[src/rtl/branch_resolve_unit.sv]
`default_nettype none
// =====================================================================
// Module   : branch_resolve_unit
// Brief    : EX-stage branch resolution. Carries each fetched
//            instruction's BTB prediction through ID and EX, checks it
//            against the real control-flow outcome, drives
//            redirect/flush to fetch, returns a registered update
//            packet to the BTB and keeps saturating branch and
//            mispredict counters.
// Revision : 1.0 - initial release
// =====================================================================
module branch_resolve_unit #(
    parameter int XLEN  = 32,
    parameter int CNT_W = 16
) (
    input  logic            clk,
    input  logic            rst,                   // asynchronous, active-low
    input  logic            stall,

    // instruction entering ID, with its BTB prediction
    input  logic            if_valid,
    input  logic [XLEN-1:0] if_pc,
    input  logic            if_predicted,
    input  logic [XLEN-1:0] if_predicted_address,

    // actual outcome of the instruction in EX
    input  logic            ex_is_branch,
    input  logic            ex_is_jump,
    input  logic            ex_taken,
    input  logic [XLEN-1:0] ex_target,

    // fetch correction
    output logic            redirect,
    output logic [XLEN-1:0] redirect_pc,
    output logic            flush,

    // BTB training packet
    output logic            btb_update_valid,
    output logic [XLEN-1:0] btb_update_pc,
    output logic [XLEN-1:0] btb_update_target,
    output logic            btb_update_taken,

    // performance counters
    output logic [CNT_W-1:0] branch_count,
    output logic [CNT_W-1:0] mispredict_count
);

    // -----------------------------------------------------------------
    // Constants
    // -----------------------------------------------------------------
    localparam logic [XLEN-1:0]  c_instr_bytes = XLEN'(4);
    localparam logic [CNT_W-1:0] c_cnt_one     = CNT_W'(1);
    localparam logic [CNT_W-1:0] c_cnt_max     = '1;

    // -----------------------------------------------------------------
    // Prediction metadata, ID stage
    // -----------------------------------------------------------------
    logic            r_id_valid;
    logic [XLEN-1:0] r_id_pc;
    logic            r_id_pred;
    logic [XLEN-1:0] r_id_pred_addr;

    // -----------------------------------------------------------------
    // Prediction metadata, EX stage
    // -----------------------------------------------------------------
    logic            r_ex_valid;
    logic [XLEN-1:0] r_ex_pc;
    logic            r_ex_pred;
    logic [XLEN-1:0] r_ex_pred_addr;

    // -----------------------------------------------------------------
    // Registered BTB update packet and counters
    // -----------------------------------------------------------------
    logic            r_upd_valid;
    logic [XLEN-1:0] r_upd_pc;
    logic [XLEN-1:0] r_upd_target;
    logic            r_upd_taken;
    logic [CNT_W-1:0] r_branch_count;
    logic [CNT_W-1:0] r_mispredict_count;

    // -----------------------------------------------------------------
    // Resolution logic
    // -----------------------------------------------------------------
    logic            w_resolve;      // EX holds a live instruction and may retire its outcome
    logic            w_is_ctrl;      // EX instruction is a real control transfer
    logic            w_actual;       // actual taken outcome (jumps are always taken)
    logic [XLEN-1:0] w_seq_pc;       // fall-through address, wraps modulo 2^XLEN
    logic            w_target_wrong; // predicted taken to a different address
    logic            w_mispredict;
    logic            w_redirect;
    logic            w_send_update;

    // Evaluate the EX prediction against the real outcome.
    // A prediction on a non-control instruction (BTB alias) counts as a
    // not-taken outcome that was predicted taken, so it is corrected to
    // the fall-through address and still trains the BTB.
    always_comb begin
        w_resolve      = r_ex_valid & ~stall;
        w_is_ctrl      = ex_is_branch | ex_is_jump;
        w_actual       = ex_is_jump | (ex_is_branch & ex_taken);
        w_seq_pc       = r_ex_pc + c_instr_bytes;
        w_target_wrong = (r_ex_pred_addr != ex_target);
        if (w_actual) begin
            w_mispredict = ~r_ex_pred | w_target_wrong;
        end else begin
            w_mispredict = r_ex_pred;
        end
        w_redirect    = w_resolve & w_mispredict;
        w_send_update = w_resolve & (w_is_ctrl | r_ex_pred);
    end

    // Drive the fetch correction; quiet outside a redirect.
    always_comb begin
        redirect    = w_redirect;
        flush       = w_redirect;
        redirect_pc = '0;
        if (w_redirect) begin
            redirect_pc = w_actual ? ex_target : w_seq_pc;
        end
    end

    // ID stage: capture the incoming instruction, hold on stall, kill on redirect.
    always_ff @(posedge clk or negedge rst) begin
        if (!rst) begin
            r_id_valid     <= 1'b0;
            r_id_pc        <= '0;
            r_id_pred      <= 1'b0;
            r_id_pred_addr <= '0;
        end else if (!stall) begin
            r_id_valid     <= if_valid & ~w_redirect;
            r_id_pc        <= if_pc;
            r_id_pred      <= if_predicted;
            r_id_pred_addr <= if_predicted_address;
        end
    end

    // EX stage: advance from ID, hold on stall, kill on redirect.
    always_ff @(posedge clk or negedge rst) begin
        if (!rst) begin
            r_ex_valid     <= 1'b0;
            r_ex_pc        <= '0;
            r_ex_pred      <= 1'b0;
            r_ex_pred_addr <= '0;
        end else if (!stall) begin
            r_ex_valid     <= r_id_valid & ~w_redirect;
            r_ex_pc        <= r_id_pc;
            r_ex_pred      <= r_id_pred;
            r_ex_pred_addr <= r_id_pred_addr;
        end
    end

    // BTB update: strobe for one cycle after each qualifying resolution.
    // The strobe is not gated by stall in the cycle it is presented.
    always_ff @(posedge clk or negedge rst) begin
        if (!rst) begin
            r_upd_valid  <= 1'b0;
            r_upd_pc     <= '0;
            r_upd_target <= '0;
            r_upd_taken  <= 1'b0;
        end else begin
            r_upd_valid <= w_send_update;
            if (w_send_update) begin
                r_upd_pc     <= r_ex_pc;
                r_upd_target <= w_actual ? ex_target : w_seq_pc;
                r_upd_taken  <= w_actual;
            end
        end
    end

    // Resolved control-transfer counter, saturating at all-ones.
    always_ff @(posedge clk or negedge rst) begin
        if (!rst) begin
            r_branch_count <= '0;
        end else if (w_resolve && w_is_ctrl && (r_branch_count != c_cnt_max)) begin
            r_branch_count <= r_branch_count + c_cnt_one;
        end
    end

    // Redirect counter, saturating at all-ones.
    always_ff @(posedge clk or negedge rst) begin
        if (!rst) begin
            r_mispredict_count <= '0;
        end else if (w_redirect && (r_mispredict_count != c_cnt_max)) begin
            r_mispredict_count <= r_mispredict_count + c_cnt_one;
        end
    end

    // -----------------------------------------------------------------
    // Output mapping
    // -----------------------------------------------------------------
    assign btb_update_valid  = r_upd_valid;
    assign btb_update_pc     = r_upd_pc;
    assign btb_update_target = r_upd_target;
    assign btb_update_taken  = r_upd_taken;
    assign branch_count      = r_branch_count;
    assign mispredict_count  = r_mispredict_count;

endmodule
`default_nettype wire

[config.mk]
export PLATFORM = asap7
export DESIGN_NAME = branch_resolve_unit
export DESIGN_NICKNAME = d
export VERILOG_FILES = /design/src/rtl/branch_resolve_unit.sv
export SDC_FILE = /design/constraint.sdc
export NUM_CORES = 1
export LEC_CHECK = 0
export ABC_AREA = 1
export BUFFER_PORTS_ARGS = -buffer_cell BUFx2_ASAP7_75t_R
export CORE_MARGIN = 1
export CORE_UTILIZATION = 50
export CORNER = BC
export DETAILED_ROUTE_END_ITERATION = 8
export PLACE_DENSITY_LB_ADDON = 0.15
export SLEW_MARGIN = 30
export SYNTH_ARGS = -nofsm -noshare
export SYNTH_HDL_FRONTEND = slang
export SYNTH_SLANG_ARGS = --single-unit
export TNS_END_PERCENT = 100
[constraint.sdc]
# times in ps, capacitances in fF
create_clock -name clk -period 250 [get_ports clk]
set_input_delay 37.5 -clock clk [delete_from_list [all_inputs] [get_ports clk]]
set_output_delay 37.5 -clock clk [all_outputs]
set_load 5 [all_outputs]
==> flow_metrics.tcl, run 1 <==
set metrics [dict create \
    worstPathRequired_ps 213 \
    residual_drc_count 0 \
    violations "negative setup slack" \
    yosysWarnings 1 \
    synth_top_cells_by_area "DFFASRHQNx1 48%, NOR2x1 11%, AO21x1 7.5%, XOR2x2 5.3%, AOI21x1 5.2%" \
    post_route_non_filler_standard_cell_count 2151 \
    clk-insertion-delay-late_ps 77 \
    post-route-worst-setup-slack_ps -78.4 \
    cts_max_level 1 \
    first_global_vias 12994 \
    final_setup_vio_count 34 \
    asyncSetResetFlopFracSynth_pct 100 \
    insertedDiodeCount 0 \
    post_synthesis_cell_area_um2 180 \
    final_cell_area_um2 245 \
    rows 69 \
    fmaxAchievable_mhz 3040 \
    avgViaCountPerCell 6.32 \
    reg2reg_depth 11 \
    family_of_cells_with_the_greatest_summed_delay_on_the_critical_path "simple AND/OR/NAND/NOR gates" \
    path_cells "XOR2x2, AND3x1, NAND2x1, NOR2x1, NAND2x1, OAI21x1, BUFx6f, BUFx10, NOR2x1, BUFx3" \
    synth.lib_cells_used.distinct 37 \
    leakage_nw 127 \
    slew_headroom_pct 24.7 \
    postSynthCellCount 1231 \
    clock_sinks 230 \
    synth.top_cells.by_count "230 x DFFASRHQNx1, 225 x NOR2x1, 154 x AO21x1" \
    grt_overflow 0 \
    tritoncts_clock_tree "done" \
    drt_first_pass_iters 4 \
    grt_max_degree 82 \
    yosysSeqAreaShare_pct 48.4 \
    wire_per_inst_um 2.03 \
    min_path_type "in2reg" \
    gp_routability_congestion 0.574 \
    outcome "finished with violations" \
    wirelength_um 4380 \
    area_growth_synth_to_finish_pct 36.4 \
    layout-drive-gt1-share_pct 41.3 \
    track_usage_pct 12.0 \
    data_arrival_time_at_the_worst_slack_endpoint_ps 291 \
    worst-setup-path-type "reg2out" \
    yosys.area_share.adder_pct 0 \
    placedCellCount 1843 \
    post-route-period-util_pct 131 \
    largest_family_of_logic_cells_by_synthesized_area "simple AND/OR/NAND/NOR gates" \
    worst_pin_slew_ps 241 \
    initial_core_util_pct 51.1 \
    vdd_drop_max_mv 5.03 \
    critical_path_buf_inv_count 3 \
    worst-path-stages 10 \
    coreArea_um2 352 \
    die_h_um 21.0 \
    synth_compound_gate_area_share_pct 16.2 \
    worst_setup_path_end_kind "primary output" \
    placedInstanceArea_um2 214 \
    dp_hpwl_um 3080 \
    dieArea_um2 440 \
    maxSlewViolCount 0 \
    fraction_of_synthesized_cell_area_in_xor_and_xnor_cells_pct 5.81 \
    fin_crit_ps 328 \
    synth_simple_gate_area_share_pct 22.9 \
    ant_nets 0 \
    yosys.cell_count.top_type "DFFASRHQNx1" \
    timing.critical_path.from_type "flop" \
    synth_flop_cell "DFFASRHQNx1" \
    ys_seq_elements 230 \
    crit_path_max_fanout 6 \
    syn_area_per_cell_um2 0.146 \
    grt_pass1_wl_um 6760 \
    worstHoldPathCells 3 \
    slowest_stage "DFFASRHQNx1" \
    cts_max_path_buffers 3 \
    clk_pin_slew_worst_paths_ps 13 \
    report.final.hold_viol_count 0 \
    n_fill_cell 1868 \
    max_cap_violations 0 \
    unrepaired_setup_endpoints_after_global_routing "true" \
    clock-skew-final_ps 7.40 \
    buffer_ports.inserted 235 \
    via_count 13588 \
    cts_made_buffers 28 \
    fp.dieW_um 21.0 \
    critPathMaxStageDelay_ps 49 \
    netlist.top_cell.by_area "DFFASRHQNx1" \
    finalNetCount 2097 \
    areal_power_density_over_the_cells_nw_per_um2 19300 \
    drt_iter0_drc 306 \
    cts_root_buffer "BUFx4" \
    pin_count 236 \
    synth_top_cell_area_share_pct 48.4 \
]
## repair_timing
| item | CTS | global route |
|---|---|---|
| hold buffers | 224 | 1 |
| pin swaps | 16 | 20 |
| gates resized for setup | 80 | 51 |
| setup endpoints to repair | 34 | 50 |
| hold endpoints to repair | 127 | 1 |
| setup buffers | 18 | 13 |
| cloned | 2 | 2 |
## metrics by stage
step	setup TNS [ps]	hold WS, ps	util, %	worst slack (ps)	total power, mW
3_5_place_dp	-7.35	40.2	60.7	-6.28	3.26
2_1_floorplan	0	20.6	-	0.490	2.82
6_report	-2353	5.09	69.7	-78.4	4.74
4_1_cts	-2210	0.657	68.8	-76.7	4.72
3_3_place_gp	-3.09	40.3	60.7	-3.09	3.25
5_1_grt	-2720	0.407	69.7	-90.4	4.88
## path summary, 6_finish.rpt
kind / startpoint / end / slack (ps)
worst max-delay path: r_ex_pred_addr[1]$_DFFE_PN0N_ / redirect_pc[18] / -78
worst min-delay path: ex_is_branch / branch_count[15]$_DFFE_PN0P_ / 5
worst max register to register: r_ex_pred_addr[1]$_DFFE_PN0N_ / mispredict_count[6]$_DFFE_PN0P_ / 4
worst min register to register: r_id_pc[13]$_DFFE_PN0N_ / r_ex_pc[13]$_DFFE_PN0N_ / 38
max in group asynchronous: rst / mispredict_count[9]$_DFFE_PN0P_ / 176
min in group asynchronous: rst / btb_update_target[5]$_DFFE_PN0P_ / 10
## final cells by class
cell class / count / area [um^2] / share of cell area, %
Multi-Input combinational cell: 789 / 82.7 / 33.7
Tie cell: 230 / 10.1 / 4.10
Timing Repair Buffer: 564 / 46.5 / 19.0
Sequential cell: 230 / 87.2 / 35.5
Inverter: 150 / 6.88 / 2.80
Tap cell: 138 / 4.02 / 1.64
Clock buffer: 49 / 8.03 / 3.27
Clock inverter: 1 / 0.102 / 0.0416
## cells by family after synthesis
logic type,Yosys count
xor+xnor,65
other cells,1
flops,230
buf+inv,211
compound gates,288
simple gates,436
## where the power goes
part | internal (mW) | total (mW) | switching, mW
Clock | 0.826 | 1.34 | 0.518
Sequential | 1.48 | 1.67 | 0.189
Combinational | 0.766 | 1.73 | 0.964
## sequential cells by signal (all words and copies together), names as in the netlist, 16 cells and up
name and cells:
branch_count 16, r_ex_pred_addr 32, btb_update_pc 32, mispredict_count 16, r_id_pc 32, r_id_pred_addr 32, r_ex_pc 32, btb_update_target 32
## layer usage
| metal | global-route usage (%) | vias to the layer above | routed length (um) | share of wire, % |
|---|---|---|---|---|
| M6 | 0 | 2 | 0 | 0 |
| M3 | 25.5 | 826 | 2230 | 51 |
| M5 | 2.88 | 2 | 170 | 3.9 |
| M2 | 26.6 | 7463 | 1480 | 34 |
| M1 | - | 5126 | - | - |
| M7 | 0 | - | 0 | 0 |
| M4 | 3.68 | 169 | 495 | 11 |
## cell usage in the layout, fill, tap and decap left out, drive strengths merged
| cell type | count |
|---|---|
| BUF | 613 |
| NOR2 | 232 |
| DFFASRHQN | 230 |
| TIEHI | 230 |
| AO21 | 154 |
| INV | 151 |
| AND2 | 81 |
| AOI21 | 80 |
| NAND2 | 79 |
| XOR2 | 61 |
| OAI21 | 36 |
| NAND3 | 21 |
| AND3 | 13 |
| OA21 | 11 |
| AOI22 | 5 |
| NOR3 | 5 |
| XNOR2 | 4 |
| OR4 | 2 |
| OR2 | 2 |
| AND4 | 1 |
| AO31 | 1 |
| OAI22 | 1 |
## worst reg2reg max path: cells and delay by family, from the launching register on
family	cells	stage delay, ps
and+or+nand+nor	5	61
DFF	1	49
buffers and inverters	3	61
xor gates and xnor gates	1	29
AOI/OAI and AO/OA	2	30
Power figures use the tool's default switching activity.
==> run 2, diff against run 1 <==
Settings changed: PLACE_DENSITY set to 0.73, PLACE_DENSITY_LB_ADDON 0.15 to not set.
==> run 2 against run 1 <==
Net effect:
- the run still ends with negative setup slack unresolved
- design area down 0.19%
- combinational power about the same
- worst hold slack about the same
- utilization down 0.13 points
- clock power down 7%
- final cell count down 0.33%
- worst setup slack better by 6.4 ps
- clock skew down 2.3 ps
==> flow_metrics.tcl, run 2 (synthesis results as in run 1) <==
set metrics [dict create \
    track_usage_pct 11.9 \
    leakage_nw 127 \
    dieArea_um2 440 \
    tritoncts_clock_tree "done" \
    rows 69 \
    crit_path_max_fanout 6 \
    die_h_um 21.0 \
    outcome "finished with violations" \
    cts_root_buffer "BUFx4" \
    layout_commonest_cell "BUFx2" \
    pin_count 236 \
    gp_routability_congestion 0.572 \
    switchingPower_mw 1.66 \
    min_path_type "in2reg" \
    unrepaired_setup_endpoints_after_global_routing "true" \
    area_growth_synth_to_finish_pct 36.2 \
    most-common-layout-cells "440 x BUFx2, 230 x DFFASRHQNx1, 230 x TIEHIx1, 201 x NOR2x1, 150 x AO21x1" \
    vdd_drop_max_mv 5.66 \
    insertedDiodeCount 0 \
    report.final.hold_viol_count 0 \
    post-route-worst-setup-slack_ps -72.0 \
    fin_crit_ps 322 \
    maxSlewViolCount 0 \
    final_setup_vio_count 34 \
    data_arrival_time_at_the_worst_slack_endpoint_ps 285 \
    via_count 13643 \
    drt_iter0_drc 263 \
    dp_slack_ps 1.34 \
    sw_frac_of_total_pct 35.8 \
    critPathMaxStageDelay_ps 45 \
    initial_core_util_pct 51.1 \
    family_of_cells_with_the_greatest_summed_delay_on_the_critical_path "simple AND/OR/NAND/NOR gates" \
    worst_pin_slew_ps 178 \
    avgViaCountPerCell 6.36 \
    slowest_stage "DFFASRHQNx1" \
    cellInternalPower_mw 2.98 \
    wirelength_um 4350 \
    first_global_vias 12965 \
    dp_hpwl_um 3030 \
    buffer_ports.inserted 235 \
    max_cap_violations 0 \
    clk_pin_slew_worst_paths_ps 12 \
    critical_path_buf_inv_count 1 \
    cts_max_level 1 \
    clock-skew-final_ps 5.05 \
    worst_setup_path_end_kind "primary output" \
    finalNetCount 2091 \
    timing.critical_path.from_type "flop" \
    fmaxAchievable_mhz 3110 \
    ant_nets 0 \
    grt_pass1_wl_um 6710 \
    wire_per_inst_um 2.03 \
    worstPathRequired_ps 213 \
    grt_max_degree 90 \
    clk-insertion-delay-late_ps 76 \
    worst-setup-path-type "reg2out" \
    clock_sinks 230 \
    p_comb_share_pct 37.2 \
    layout-drive-gt1-share_pct 41.1 \
    drt_first_pass_iters 3 \
    p_clk_share_pct 26.7 \
    fp.dieW_um 21.0 \
    violations "negative setup slack" \
    cts_max_path_buffers 3 \
    areal_power_density_over_the_cells_nw_per_um2 18900 \
    power.share.sequential_pct 36.1 \
    cts_made_buffers 27 \
    path_cells "NOR2x1, NAND2x1, NOR2x1, NAND2x1, NOR2x2, NAND2x1, XOR2x2, AOI21x1, NOR2x1, BUFx3" \
    slew_headroom_pct 44.4 \
    finalSetupTns_ps -2227 \
    finalPower_mw 4.63 \
    coreArea_um2 352 \
    grt_overflow 0 \
    residual_drc_count 0 \
    post-route-period-util_pct 129 \
]
-- run 2: cell types whose count changed in the layout (fill, tap and decap cells not counted), sizes merged --
cell,before,now
BUF,613,606
-- run 2: final timing paths --
| check | slack, ps | endpoint | startpoint | depth (start not counted) |
|---|---|---|---|---|
| setup / recovery | -72 | redirect_pc[24] | r_ex_pc[15]$_DFFE_PN0N_ | 10 |
| hold / removal | 5 | btb_update_target[19]$_DFFE_PN0P_ | ex_target[19] | 5 |
| setup reg to reg | 8 | mispredict_count[11]$_DFFE_PN0P_ | r_ex_pred_addr[20]$_DFFE_PN0N_ | 11 |
| hold reg to reg | 37 | r_ex_pred_addr[31]$_DFFE_PN0N_ | r_id_pred_addr[31]$_DFFE_PN0N_ | 1 |
| max in group asynchronous | 175 | r_id_pred_addr[4]$_DFFE_PN0N_ | rst | 4 |
| min in group asynchronous | 5 | r_id_pc[8]$_DFFE_PN0N_ | rst | 4 |
-- run 2: layout make-up --
| class | count | area, um^2 |
|---|---|---|
| sequential | 230 | 87.2 |
| clock inverter | 1 | 0.0729 |
| tap | 138 | 4.02 |
| inverter | 150 | 6.85 |
| fill | 1808 | 107 |
| timing repair buffer | 559 | 46.6 |
| multi-input combinational | 789 | 82.9 |
| clock buffer | 47 | 7.26 |
| tie | 230 | 10.1 |
-- run 2: metrics by stage --
| step | utilization (%) | hold slack, ps | instance area, um^2 | cells |
|---|---|---|---|---|
| after floorplan | - | 20.6 | 190 | 1460 |
| final | 69.6 | 5.06 | 245 | 2144 |
| after CTS | 68.6 | 0.0789 | 242 | 2130 |
| after global routing | 69.6 | 0.279 | 245 | 2144 |
| after global placement | 60.5 | 40.0 | 213 | 1828 |
| after detailed placement | 60.5 | 40.3 | 213 | 1828 |
-- run 2: power by group through the flow --
stage               registers [mW]  clock network (mW)  logic, mW
floorplan                     1.68                   0       1.14
global placement              1.69                   0       1.55
detailed placement            1.70                   0       1.55
CTS                           1.67                1.25       1.69
global route                  1.69                1.29       1.79
finish                        1.67                1.24       1.73
-- run 2: per-layer routing --
metal,part of all wire (%),routed length [um],global-route usage (%)
M2,33,1440,26.2
M3,51,2210,25.2
M4,13,552,4.06
M5,3.4,150,2.58
M6,0,0,0
M7,0,0,0
-- run 2: repair_timing --
action	CTS	global route
setup buffers	21	13
pin swaps	25	32
hold buffers	229	2
gates cloned	4	0
hold endpoints to repair	134	2
resized for setup	78	52
setup endpoints to repair	34	49
-- run 2: worst min-delay path, delay by kind of cell --
family                 cells  cell delay (ps)
AOI/OAI and AO/OA          2               15
buffers and inverters      2               26
and+or+nand+nor            1               13
==> run 3, diff against run 2 <==
Settings changed: SKIP_CTS_REPAIR_TIMING set to 1, SKIP_LAST_GASP set to 1.
==> run 3 against run 2 <==
Net effect:
- the run still ends with negative setup slack unresolved
- worst hold slack got worse by 2.6 ps
- register-to-register slack barely moved
- clock-buffer cell count did not move
- non-clock buffer count fell by 16
- sequential power barely moved
- global-route usage fell by 0.87 points
- final cell count fell by 0.75%
- clock power barely moved
- first-iteration DRC count rose by 17%
- worst setup slack got worse by 6.4 ps
- total power fell by 1.0%
- largest power group unchanged
- utilization fell by 1.4 points
==> flow_metrics.tcl, run 3 (synthesis results as in run 1) <==
set metrics [dict create \
    outcome "finished with violations" \
    violations "negative setup slack" \
    clock_sinks 230 \
    clk-insertion-delay-late_ps 76 \
    n_fill_cell 1858 \
    groute.layer.m3.usage_pct 22.2 \
    min_path_type "in2async" \
    leakage_nw 121 \
    crit_start "r_ex_pc[7]$_DFFE_PN0N_" \
    crit-reg2reg-launch "r_ex_pred_addr[22]$_DFFE_PN0N_" \
    post-route-period-util_pct 131 \
    area_growth_synth_to_finish_pct 33.4 \
    die_h_um 21.0 \
    wirelength_m2_um 1460 \
    fmaxAchievable_mhz 3050 \
    routed_length_on_m3_um 2150 \
    worst_pin_slew_ps 217 \
    post_route_non_filler_standard_cell_count 2128 \
    dp_slack_ps 1.34 \
    grt_max_degree 90 \
    p_clk_share_pct 26.9 \
    grt_overflow 0 \
    m4_wirelength_um 504 \
    max_cap_violations 0 \
    switchingPower_mw 1.64 \
    timing.critical_path.from_type "flop" \
    slew_headroom_pct 32.2 \
    worst-setup-path-type "reg2out" \
    dp_hpwl_um 3030 \
    path_cells "NOR2x1, NAND2x1, NOR2x2, NAND2x2, NOR2x2, NAND2x2, INVx1, OAI21x1, NAND2x1, NOR2x1, BUFx2" \
    power.share.sequential_pct 36.5 \
    cts_max_level 1 \
    initial_core_util_pct 51.1 \
    post-route-worst-setup-slack_ps -78.4 \
    placedCellCount 1828 \
    layout-drive-gt1-share_pct 39.4 \
    drt_iter0_drc 307 \
    grt_pass1_wl_um 6190 \
    sw_frac_of_total_pct 35.7 \
    cellInternalPower_mw 2.95 \
    areal_power_density_over_the_cells_nw_per_um2 19100 \
    crit_path_max_fanout 7 \
    dieArea_um2 440 \
    coreArea_um2 352 \
    worstPathRequired_ps 213 \
    insertedDiodeCount 0 \
    report.final.hold_viol_count 0 \
    via_count 13394 \
    critPathMaxStageDelay_ps 45 \
    ant_nets 0 \
    clk_pin_slew_worst_paths_ps 13 \
    buffer_ports.inserted 235 \
    fp.dieW_um 21.0 \
    reg2reg_depth 11 \
    finalPower_mw 4.59 \
    layout_commonest_cell "BUFx2" \
    rows 69 \
    track_usage_pct 11.0 \
    first_global_vias 11524 \
    grt_use_m4_pct 4.04 \
    vdd_drop_max_mv 5.19 \
    pin_count 236 \
    worst_setup_path_end_kind "primary output" \
    cts_root_buffer "BUFx4" \
    slowest_stage "DFFASRHQNx1" \
    final_cell_area_um2 240 \
    gp_routability_congestion 0.572 \
    fin_hold_ws_ps 2.50 \
    cts_made_buffers 27 \
    wirelength_um 4250 \
    maxSlewViolCount 0 \
    clock-skew-final_ps 5.65 \
    most-common-layout-cells "458 x BUFx2, 230 x DFFASRHQNx1, 230 x TIEHIx1, 221 x NOR2x1, 153 x AO21x1" \
    cts_max_path_buffers 3 \
    reg2reg_setup_slack_ps 9 \
    wire_per_inst_um 2.00 \
    finalNetCount 2075 \
    p_comb_share_pct 36.6 \
    placedInstanceArea_um2 213 \
    tritoncts_clock_tree "done" \
    unrepaired_setup_endpoints_after_global_routing "true" \
    residual_drc_count 0 \
    drt_first_pass_iters 4 \
    final_setup_vio_count 34 \
    globalRoute.busiestLayer "M2" \
    avgViaCountPerCell 6.29 \
    data_arrival_time_at_the_worst_slack_endpoint_ps 291 \
    fin_crit_ps 328 \
    grt.m2_usage_pct 25.1 \
]
==> run 3: cell count changes in the layout (fill, tap and decap cells not counted), sizes merged <==
| cell | previous run | this run |
|---|---|---|
| BUF | 606 | 590 |
==> run 3: critical path: cells and delay by family, from the launching register on <==
| kind | cells | cell delay [ps] |
|---|---|---|
| compound gates | 1 | 11 |
| buf+inv | 2 | 30 |
| flops | 1 | 45 |
| simple gates | 8 | 123 |
==> run 3: final timing paths <==
| check | endpoint |
|---|---|
| worst min-delay path | r_id_pc[9]$_DFFE_PN0N_ |
| worst max register to register | mispredict_count[11]$_DFFE_PN0P_ |
| worst min register to register | r_ex_pred_addr[31]$_DFFE_PN0N_ |
| min in group clk | btb_update_target[1]$_DFFE_PN0P_ |
| worst max-delay path | redirect_pc[26] |
| max in group asynchronous | r_id_pred_addr[3]$_DFFE_PN0N_ |
==> run 3: power groups by stage <==
stage               registers (mW)  clock network, mW  logic, mW
finish                        1.67               1.23       1.68
global route                  1.69               1.29       1.75
CTS                           1.67               1.25       1.56
detailed placement            1.70                  0       1.55
global placement              1.69                  0       1.55
floorplan                     1.68                  0       1.14
==> run 3: cell type report <==
type / instances / area [um^2] / area share [%]
Clock buffer: 47 / 7.26 / 3.02
Sequential cell: 230 / 87.2 / 36.3
Tie cell: 230 / 10.1 / 4.19
Multi-Input combinational cell: 789 / 81.5 / 33.9
Tap cell: 138 / 4.02 / 1.68
Inverter: 150 / 6.85 / 2.85
Clock inverter: 1 / 0.0729 / 0.0304
Timing Repair Buffer: 543 / 43.1 / 18.0
==> run 3: stage by stage <==
step | utilization, % | setup TNS (ps)
after floorplan | - | 0
after global placement | 60.5 | 0
after detailed placement | 60.5 | 0
after CTS | 62.6 | -2373
after global routing | 68.2 | -2766
final | 68.2 | -2282
==> run 3: layer usage <==
metal / share of wire (%) / up-vias
M2: 34 / 7332
M1: - / 5082
M5: 3.3 / 0
M3: 50 / 830
M6: 0 / 0
M7: 0 / -
M4: 12 / 150
